===== src/rtl/merge_tree_dispatch_buf_if.sv =====
// AXI-Stream beat bundle feeding the merge-tree dispatch buffer.
//   tvalid/tready : beat handshake
//   tdata         : packed records, record k at [k*REC_W +: REC_W]
//   tkeep         : one bit per record, contiguous from bit 0
//   tlast         : final beat of a run
// master drives the beat, slave returns tready.
interface merge_tree_dispatch_buf_if #(
  parameter int DATA_W = 512,
  parameter int KEEP_W = 8
);
  logic              tvalid;
  logic              tready;
  logic [DATA_W-1:0] tdata;
  logic [KEEP_W-1:0] tkeep;
  logic              tlast;

  modport master (output tvalid, tdata, tkeep, tlast, input tready);
  modport slave  (input tvalid, tdata, tkeep, tlast, output tready);
endinterface


===== src/rtl/merge_tree_dispatch_buf.sv =====
// Rate converter from a wide AXI-Stream beat to one merge-tree leaf.
// Each beat carries N_REC records; they are presented one per i_read as a
// first-word-fall-through source. A two-slot buffer (current A, prefetch B)
// gives zero-bubble beat transitions and a registered tready.
//   i_clk, i_rst_n     : clock, synchronous active-low reset
//   i_init_pass        : tag last on every 2^i_chunk_log2 records
//   i_chunk_log2       : log2 of the initial chunk, 0..LOG_N_REC
//   s_axis             : input beat stream (slave side)
//   i_read             : leaf pops the presented record
//   o_data             : {last_flag, record}
//   o_data_vld         : o_data valid
//   o_err              : sticky error, set on empty or non-contiguous tkeep
module merge_tree_dispatch_buf #(
  parameter int  AXIS_TDATA_WIDTH  = 512,
  parameter int  RECORD_DATA_WIDTH = 64,
  localparam int N_REC             = AXIS_TDATA_WIDTH / RECORD_DATA_WIDTH,
  localparam int LOG_N_REC         = $clog2(N_REC),
  localparam int CHUNK_W           = $clog2(LOG_N_REC + 1)
) (
  input  logic                         i_clk,
  input  logic                         i_rst_n,
  input  logic                         i_init_pass,
  input  logic [CHUNK_W-1:0]           i_chunk_log2,
  merge_tree_dispatch_buf_if.slave     s_axis,
  input  logic                         i_read,
  output logic [RECORD_DATA_WIDTH:0]   o_data,
  output logic                         o_data_vld,
  output logic                         o_err
);

  localparam int CNT_W = LOG_N_REC + 1;
  localparam logic [N_REC-1:0]     KEEP_ONE = N_REC'(1);
  localparam logic [CNT_W-1:0]     CNT_ONE  = CNT_W'(1);
  localparam logic [LOG_N_REC-1:0] IDX_ONE  = LOG_N_REC'(1);

  // Slot A: record currently presented; slot B: prefetched beat.
  logic [AXIS_TDATA_WIDTH-1:0] a_data_reg, a_data_next;
  logic [AXIS_TDATA_WIDTH-1:0] b_data_reg, b_data_next;
  logic [CNT_W-1:0]            a_cnt_reg, a_cnt_next;
  logic [CNT_W-1:0]            b_cnt_reg, b_cnt_next;
  logic                        a_last_reg, a_last_next;
  logic                        b_last_reg, b_last_next;
  logic                        a_vld_reg, a_vld_next;
  logic                        b_vld_reg, b_vld_next;
  logic [LOG_N_REC-1:0]        a_idx_reg, a_idx_next;
  logic                        err_reg, err_next;

  logic [CNT_W-1:0]             in_cnt;
  logic                         in_legal;
  logic                         hs;
  logic                         accept;
  logic                         pop;
  logic                         a_at_end;
  logic                         a_drain;
  logic                         to_a;
  logic                         last_flag;
  logic [RECORD_DATA_WIDTH-1:0] a_rec [N_REC];
  logic [LOG_N_REC-1:0]         chunk_mask;

  generate
    for (genvar gi = 0; gi < N_REC; gi++) begin : g_rec
      assign a_rec[gi] = a_data_reg[gi*RECORD_DATA_WIDTH +: RECORD_DATA_WIDTH];
    end
    // Low i_chunk_log2 bits of the index set: M = 2^chunk - 1.
    for (genvar gi = 0; gi < LOG_N_REC; gi++) begin : g_mask
      assign chunk_mask[gi] = (CHUNK_W'(gi) < i_chunk_log2);
    end
  endgenerate

  // Record count and legality of the incoming beat. A keep of the form
  // 0..01..1 has no carry overlap with itself plus one.
  always_comb begin
    in_cnt = '0;
    for (int k = 0; k < N_REC; k++) begin
      in_cnt = in_cnt + CNT_W'(s_axis.tkeep[k]);
    end
    in_legal = (s_axis.tkeep != '0) &&
               ((s_axis.tkeep & (s_axis.tkeep + KEEP_ONE)) == '0);
  end

  // tready depends only on registered B occupancy (and reset).
  assign s_axis.tready = i_rst_n & ~b_vld_reg;

  assign hs       = s_axis.tvalid & s_axis.tready;
  assign accept   = hs & in_legal;
  assign pop      = i_read & a_vld_reg;
  assign a_at_end = ({1'b0, a_idx_reg} == (a_cnt_reg - CNT_ONE));
  assign a_drain  = pop & a_at_end;
  // A takes the new beat when it is (or is becoming) free with nothing queued in B.
  assign to_a     = ~a_vld_reg | (a_drain & ~b_vld_reg);

  always_comb begin
    a_data_next = a_data_reg;
    a_cnt_next  = a_cnt_reg;
    a_last_next = a_last_reg;
    a_vld_next  = a_vld_reg;
    a_idx_next  = a_idx_reg;
    b_data_next = b_data_reg;
    b_cnt_next  = b_cnt_reg;
    b_last_next = b_last_reg;
    b_vld_next  = b_vld_reg;
    err_next    = err_reg;

    if (pop && !a_at_end) begin
      a_idx_next = a_idx_reg + IDX_ONE;
    end

    if (a_drain) begin
      a_vld_next = 1'b0;
      a_idx_next = '0;
      if (b_vld_reg) begin
        a_data_next = b_data_reg;
        a_cnt_next  = b_cnt_reg;
        a_last_next = b_last_reg;
        a_vld_next  = 1'b1;
        b_vld_next  = 1'b0;
      end
    end

    // B valid forces tready low, so an accept never collides with B->A reload.
    if (accept) begin
      if (to_a) begin
        a_data_next = s_axis.tdata;
        a_cnt_next  = in_cnt;
        a_last_next = s_axis.tlast;
        a_vld_next  = 1'b1;
        a_idx_next  = '0;
      end else begin
        b_data_next = s_axis.tdata;
        b_cnt_next  = in_cnt;
        b_last_next = s_axis.tlast;
        b_vld_next  = 1'b1;
      end
    end

    if (hs && !in_legal) begin
      err_next = 1'b1;
    end
  end

  always_ff @(posedge i_clk) begin
    if (!i_rst_n) begin
      a_vld_reg <= 1'b0;
      b_vld_reg <= 1'b0;
      a_idx_reg <= '0;
      err_reg   <= 1'b0;
    end else begin
      a_vld_reg <= a_vld_next;
      b_vld_reg <= b_vld_next;
      a_idx_reg <= a_idx_next;
      err_reg   <= err_next;
    end
  end

  // Payload registers are qualified by the valid bits and need no reset.
  always_ff @(posedge i_clk) begin
    a_data_reg <= a_data_next;
    a_cnt_reg  <= a_cnt_next;
    a_last_reg <= a_last_next;
    b_data_reg <= b_data_next;
    b_cnt_reg  <= b_cnt_next;
    b_last_reg <= b_last_next;
  end

  assign last_flag  = (a_last_reg & a_at_end) |
                      (i_init_pass & ((a_idx_reg & chunk_mask) == chunk_mask));
  assign o_data     = {last_flag, a_rec[a_idx_reg]};
  assign o_data_vld = i_rst_n & a_vld_reg;
  assign o_err      = err_reg;

endmodule


===== src/flat_wrapper.sv =====
// flat-port wrapper written by rule: the top's interface ports become plain ports
module merge_tree_dispatch_buf_flat 
#(
  parameter int  AXIS_TDATA_WIDTH  = 512,
  parameter int  RECORD_DATA_WIDTH = 64,
  localparam int N_REC             = AXIS_TDATA_WIDTH / RECORD_DATA_WIDTH,
  localparam int LOG_N_REC         = $clog2(N_REC),
  localparam int CHUNK_W           = $clog2(LOG_N_REC + 1)
)
  (i_clk, i_rst_n, i_init_pass, i_chunk_log2, i_read, o_data, o_data_vld, o_err, s_axis_tvalid, s_axis_tdata, s_axis_tkeep, s_axis_tlast, s_axis_tready);
  merge_tree_dispatch_buf_if #(.DATA_W((512)), .KEEP_W((8))) s_axis_i ();
  input  logic i_clk;
  input  logic i_rst_n;
  input  logic i_init_pass;
  input  logic [CHUNK_W-1:0] i_chunk_log2;
  input  logic i_read;
  output logic [RECORD_DATA_WIDTH:0] o_data;
  output logic o_data_vld;
  output logic o_err;
  input wire logic [$bits(s_axis_i.tvalid)-1:0] s_axis_tvalid;
  input wire logic [$bits(s_axis_i.tdata)-1:0] s_axis_tdata;
  input wire logic [$bits(s_axis_i.tkeep)-1:0] s_axis_tkeep;
  input wire logic [$bits(s_axis_i.tlast)-1:0] s_axis_tlast;
  output wire logic [$bits(s_axis_i.tready)-1:0] s_axis_tready;
  assign s_axis_i.tvalid = s_axis_tvalid;
  assign s_axis_i.tdata = s_axis_tdata;
  assign s_axis_i.tkeep = s_axis_tkeep;
  assign s_axis_i.tlast = s_axis_tlast;
  assign s_axis_tready = s_axis_i.tready;
  merge_tree_dispatch_buf #(.AXIS_TDATA_WIDTH(AXIS_TDATA_WIDTH), .RECORD_DATA_WIDTH(RECORD_DATA_WIDTH)) u_core (.i_clk(i_clk), .i_rst_n(i_rst_n), .i_init_pass(i_init_pass), .i_chunk_log2(i_chunk_log2), .s_axis(s_axis_i), .i_read(i_read), .o_data(o_data), .o_data_vld(o_data_vld), .o_err(o_err));
endmodule

===== config.mk =====
export PLATFORM = asap7
export DESIGN_NAME = merge_tree_dispatch_buf_flat
export DESIGN_NICKNAME = d
export VERILOG_FILES = /design/src/rtl/merge_tree_dispatch_buf_if.sv /design/src/rtl/merge_tree_dispatch_buf.sv /design/src/flat_wrapper.sv
export SDC_FILE = /design/constraint.sdc
export NUM_CORES = 1
export LEC_CHECK = 0
export ABC_AREA = 0
export BUFFER_PORTS_ARGS = -buffer_cell BUFx2_ASAP7_75t_R
export CAP_MARGIN = 20
export CORE_MARGIN = 1
export CORE_UTILIZATION = 55
export CORNER = TC
export DETAILED_ROUTE_END_ITERATION = 10
export PLACE_DENSITY = 0.79
export SLEW_MARGIN = 20
export SYNTH_ARGS = -nofsm -noshare
export SYNTH_HDL_FRONTEND = slang
export SYNTH_SLANG_ARGS = --single-unit

===== constraint.sdc =====
# times in ps, capacitances in fF
create_clock -name i_clk -period 660 [get_ports i_clk]
set_clock_uncertainty 15 [all_clocks]
set_input_delay 0 -clock i_clk [delete_from_list [all_inputs] [get_ports i_clk]]
set_output_delay 0 -clock i_clk [all_outputs]
set_load 0.5 [all_outputs]

==> results.toml, run 1 <==
[pwr]
peakVddDrop_mv = 3.13
cellPowerDensity_nw_per_um2 = 5810
leakagePower_nw = 837

[final_layout]
final_nets = 8838
fin_util = 0.755
fillers = 4501
area_delta_synth_final_pct = 36.0
drive_gt1_frac = 0.506
diodes = 0

[worst_setup_path]
crit_family = "buffers and inverters"
path_class = "flip-flop to primary output"
critPathArrivalTime_ps = 599
cp.required_ps = 645
critPathBufInv = 4
max_stage_delay_ps = 109
setup.worst_path.end_class = "primary output"
start_kind = "flip-flop"
cp_max_fo = 88
path_cells = "BUFx10, BUFx24, BUFx3, NAND2x1, OA211x2, OR3x1, OA21x2, BUFx2"
slowest_stage = "BUFx3"

[cts]
cts.reportedPaths.clkPinSlew_ps = 22
clockRootBuffer = "BUFx8"
cts_buffers = 55
htree_levels = 2
cts_setup_buffers = 0
clk_path_buf_depth = 3
cts.sinks = 1040
cts_tree = "built"
cts_resized = 0
clk_latency_ps = 114
ctsHoldBuffers = 1203

[die]
fp.dieW_microns = 37.4
die_y_microns = 37.4
core_area_sq_um = 1240
num_rows = 130
dieArea_sq_um = 1400
start_util = 0.555
pin_count = 596

[timing]
slew_violations = 21
max_freq_mhz = 1630
setup_viol = 0
relSlewSlack = -0.0605
hold_violations = 471
whs_ps = -53.6
final.min_clock_period_ps = 614
rsz0062_at_grt = "false"
worstMarginPinSlew_ps = 339
fin_setup_tns_ps = 0
min_period_over_period = 0.931

[yosys]
syn_nets = 5960
ys_seq_elements = 1040
yosysTopAreaCell = "DFFHQNx1"
yosysTopAreaCellShare = 0.440
yosys-top-cells-area = "DFFHQNx1 (44%), AO221x1 (11%), OA21x2 (8.7%)"
syn_avg_cell_area_sq_um = 0.127
synthArstFlopShare = 0
yosysWarnings = 1
postSynthCellCount = 5429
synthesis.area_sq_um = 688
yosysUniqueCellTypes = 28
ys.flop_type = "DFFHQNx1"
synth_seq_area_share = 0.440

[global_routing]
grt_use_total = 0.170
grt_max_degree = 147
grt_pass1_wl_mm = 29.9
grt_pass1_vias = 51433
grt_overflow_total = 0

[routing]
viasPerCell = 7.94
drc = 0
wl_per_cell_microns = 2.97
vias = 68891
ant_nets = 0
dr.first_iter.drc_count = 2276
postRouteWirelength_mm = 25.7
dr.pass1.iters = 5

[worst_hold_path]
min_path_type = "input pin to flip-flop"

[place]
gp_congestion = 0.619
place_hpwl_mm = 13.0
portBuffers = 595

[job]
maxCapViolCount = 0

[status]
outcome = "finished with violations"
violations = "hold timing, slew limit"
## per-layer routing
layer,GRT usage,routed length (microns),vias to the layer above,part of all wire
M1,-,-,24331,-
M5,0.0548,2210,48,0.086
M3,0.343,12500,8390,0.49
M7,0.000516,111,-,0.0043
M6,0.000310,30,26,0.0012
M2,0.379,6840,34607,0.27
M4,0.0549,4060,1489,0.16
## worst register-to-register path, stage delays in order, from the launching register on
cell and delay (ps):
DFFHQNx3 102, XNOR2x1 39, OR3x1 42, AO21x1 31
AOI211x1 54, OA21x2 69, BUFx6f 49, AO221x1 151
BUFx2 24
## power by group
part / switching [W] / internal, W
combinational: 0.000628 / 0.000846
clock: 0.000701 / 0.000749
sequential: 0.000171 / 0.00234
total: 0.00150 / 0.00394
## Yosys cell counts, types with 12 or more instances
master and instances:
NOR2x1 583, AO221x1 519, OR3x1 71, AO21x1 135, BUFx4f 12, DFFHQNx1 1040
NAND2x1 201, OA21x2 585, BUFx3 28, BUFx2 461, OA211x2 194, INVx1 1048
OR4x1 517
## kinds of logic after synthesis
kind of cell / after synthesis / synth area share
XOR/XNOR: 6 / 0.00142
flip-flops: 1040 / 0.440
adder cells (fa/ha/maj): 3 / 0.000889
AND/OR/NAND/NOR: 1387 / 0.188
AO/OA/AOI/OAI: 1443 / 0.248
buffers and inverters: 1550 / 0.121
## path summary, 6_finish.rpt
check,startpoint,to,slack [ps],depth (start not counted)
hold / removal,s_axis_tdata[438],u_core.a_data_reg[438]$_DFF_P_,-54,5
hold reg to reg,u_core.b_cnt_reg[3]$_DFFE_PP_,u_core.b_cnt_reg[3]$_DFFE_PP_,42,1
setup / recovery,u_core.a_idx_reg[0]$_SDFF_PN0_,o_data[32],46,8
setup reg to reg,u_core.a_idx_reg[1]$_SDFF_PN0_,u_core.a_data_reg[468]$_DFF_P_,67,8
## cell type report
| type | instances | area, sq um | area share |
|---|---|---|---|
| clock buffer | 88 | 23.3 | 0.0248 |
| tap | 326 | 9.51 | 0.0102 |
| sequential | 1040 | 303 | 0.324 |
| multi-input combinational | 2839 | 302 | 0.322 |
| inverter | 1048 | 45.9 | 0.0490 |
| clock inverter | 14 | 1.52 | 0.00162 |
| timing repair buffer | 3323 | 251 | 0.268 |
## layout by cell type, fill, tap and decap left out, types with 26 or more instances in the layout
cell,n
AO21x1,135
AO221x1,518
BUFx16f,55
BUFx2,3254
BUFx3,26
DFFHQNx1,1036
INVx1,1045
NAND2x1,201
NOR2x1,583
OA211x2,194
OA21x2,585
OR3x1,71
OR4x1,517
## through the flow
stage / power, W / setup slack [ps] / area, sq um / std cells / hold WS (ps)
floorplan: 0.00320 / 287 / 688 / 5429 / -3.23
global placement: 0.00346 / 153 / 712 / 5908 / 14.3
detailed placement: 0.00347 / 150 / 713 / 5911 / 14.5
CTS: 0.00511 / 75.3 / 825 / 7216 / -104
global route: 0.00551 / 31.0 / 936 / 8678 / -57.5
finish: 0.00544 / 45.8 / 936 / 8678 / -53.6
Power figures use the tool's default switching activity.
==> run 2, diff against run 1 <==
--- a/config.mk
+++ b/config.mk
@@ -9,10 +9,10 @@
 export BUFFER_PORTS_ARGS = -buffer_cell BUFx2_ASAP7_75t_R
 export CAP_MARGIN = 20
 export CORE_MARGIN = 1
-export CORE_UTILIZATION = 55
+export CORE_UTILIZATION = 64
 export CORNER = TC
 export DETAILED_ROUTE_END_ITERATION = 10
-export PLACE_DENSITY = 0.79
+export PLACE_DENSITY = 0.9
 export SLEW_MARGIN = 20
 export SYNTH_ARGS = -nofsm -noshare
 export SYNTH_HDL_FRONTEND = slang
==> run 2 against run 1 <==
Effect of this change: the flow still finishes with violations (hold timing, slew limit); sequential cell count unchanged; highest routed layer unchanged; die area decreased by 13%; wire length grew 15%; non-clock buffer count down 2; critical path depth is the same; utilization up 12 points; via count rose by 7.2%; first-iteration DRC count increased by 31%; fmax is 1.5% lower; largest cell class unchanged; critical path type unchanged.
==> results.toml, run 2 (synthesized netlist as in run 1, its figures left out) <==
[status]
outcome = "finished with violations"
violations = "hold timing, slew limit"

[pwr]
peakVddDrop_mv = 4.36
clkPwrFrac = 0.269
cellPowerDensity_nw_per_um2 = 5930
p_switching_w = 0.00158
combPwrFrac = 0.275
power_frac_seq = 0.456
leakagePower_nw = 837
p_sw_frac = 0.285
intPower_w = 0.00397

[cts]
clk_latency_ps = 112
cts_resized = 0
cts_buffers = 53
cts.sinks = 1040
clockRootBuffer = "BUFx8"
htree_levels = 2
clk_path_buf_depth = 3
cts.reportedPaths.clkPinSlew_ps = 19
cts_tree = "built"

[routing]
wl_per_cell_microns = 3.41
ant_nets = 0
viasPerCell = 8.54
dr.first_iter.drc_count = 2979
postRouteWirelength_mm = 29.5
dr.pass1.iters = 7
drc = 0
vias = 73835

[final_layout]
fillers = 2996
final_cells = 8649
postLayoutCellArea_sq_um = 935
fin_util = 0.875
final_nets = 8834
area_delta_synth_final_pct = 35.9
most-common-layout-cells = "BUFx2 (3244), INVx1 (1045), DFFHQNx1 (1036), OA21x2 (585), NOR2x1 (583)"
diodes = 0
drive_gt1_frac = 0.505
mostFrequentLayoutCell = "BUFx2"
multi_input_area_sq_um = 302
seqCellArea_sq_um = 303

[die]
fp.dieW_microns = 34.8
start_util = 0.644
core_area_sq_um = 1070
num_rows = 121
dieArea_sq_um = 1210
die_y_microns = 34.8
pin_count = 596

[timing]
slew_violations = 43
relSlewSlack = -0.216
whs_ps = -50.3
worstMarginPinSlew_ps = 389
rsz0062_at_grt = "false"
max_freq_mhz = 1600
fin_setup_tns_ps = 0
setup_viol = 0
min_period_over_period = 0.945
hold_violations = 461
final.min_clock_period_ps = 624

[global_routing]
grt_overflow_total = 0
grt_max_degree = 149
grt_use_total = 0.203
grt_pass1_vias = 53880
grt_pass1_wl_mm = 31.3

[worst_setup_path]
crit_family = "buffers and inverters"
cp.required_ps = 645
path_class = "flip-flop to primary output"
cp_max_fo = 59
setup.worst_path.end_class = "primary output"
slowest_stage = "DFFHQNx3"
critPathArrivalTime_ps = 609
path_cells = "BUFx3, BUFx6f, BUFx24, NAND2x1, OA211x2, AO21x1, OA21x2, BUFx2"
max_stage_delay_ps = 95
critPathBufInv = 4
start_kind = "flip-flop"

[place]
gp_congestion = 0.612
dp_cells = 5891
place_hpwl_mm = 12.4
place_area_sq_um = 711
portBuffers = 595

[worst_hold_path]
min_path_type = "input pin to flip-flop"

[job]
maxCapViolCount = 0
-- run 2: cell count changes in the layout (fill, tap and decap cells not counted), moves of 2 or more --
cell / delta
BUFx3: +9
INVx3: -4
BUFx10: -2
BUFx2: -10
BUFx16f: -4
BUFx12f: +2
BUFx24: +3
-- run 2: worst paths after layout --
path,startpoint,to,slack (ps),cells past startpoint
hold reg to reg,u_core.b_cnt_reg[3]$_DFFE_PP_,u_core.b_cnt_reg[3]$_DFFE_PP_,47,1
hold / removal,s_axis_tdata[150],u_core.a_data_reg[150]$_DFF_P_,-50,5
setup reg to reg,u_core.a_idx_reg[1]$_SDFF_PN0_,u_core.a_data_reg[84]$_DFF_P_,90,8
setup / recovery,u_core.a_idx_reg[1]$_SDFF_PN0_,o_data[10],36,8
-- run 2: layout make-up --
type / count / share of cell area
Timing Repair Buffer: 3321 / 0.268
Clock inverter: 9 / 0.000888
Multi-Input combinational cell: 2839 / 0.323
Sequential cell: 1040 / 0.324
Inverter: 1048 / 0.0491
Clock buffer: 89 / 0.0259
Tap cell: 303 / 0.00945
-- run 2: tightest hold or removal path, cell delays in order --
cell,delay (ps)
BUFx2,16
BUFx2,18
BUFx2,18
AO221x1,22
BUFx2,18
-- run 2: repair_timing --
item	in CTS	in global routing
endpoints found under the setup margin	0	0
setup buffers	0	0
hold buffers	1200	1444
endpoints found under the hold margin	1040	1040
-- run 2: metrics by stage --
stage / worst slack [ps] / power (W)
floorplan: 287 / 0.00320
finish: 36.4 / 0.00555
detailed placement: 142 / 0.00346
global placement: 161 / 0.00344
global route: 46.4 / 0.00559
CTS: 79.9 / 0.00511
-- run 2: power by group through the flow --
stage,clock [W],combinational (W),sequential (W)
2_1_floorplan,0,0.000661,0.00254
3_3_place_gp,0,0.000881,0.00256
3_5_place_dp,0,0.000894,0.00256
4_1_cts,0.00143,0.00118,0.00250
5_1_grt,0.00151,0.00155,0.00253
6_report,0.00149,0.00153,0.00253
-- run 2: layer usage --
metal | wire, microns | global-route usage | up-vias
M7 | 207 | 0.00241 | -
M6 | 35 | 0.0000504 | 52
M5 | 3570 | 0.0869 | 79
M4 | 5210 | 0.0684 | 2645
M3 | 13900 | 0.405 | 10920
M2 | 6550 | 0.436 | 35818
M1 | - | - | 24321
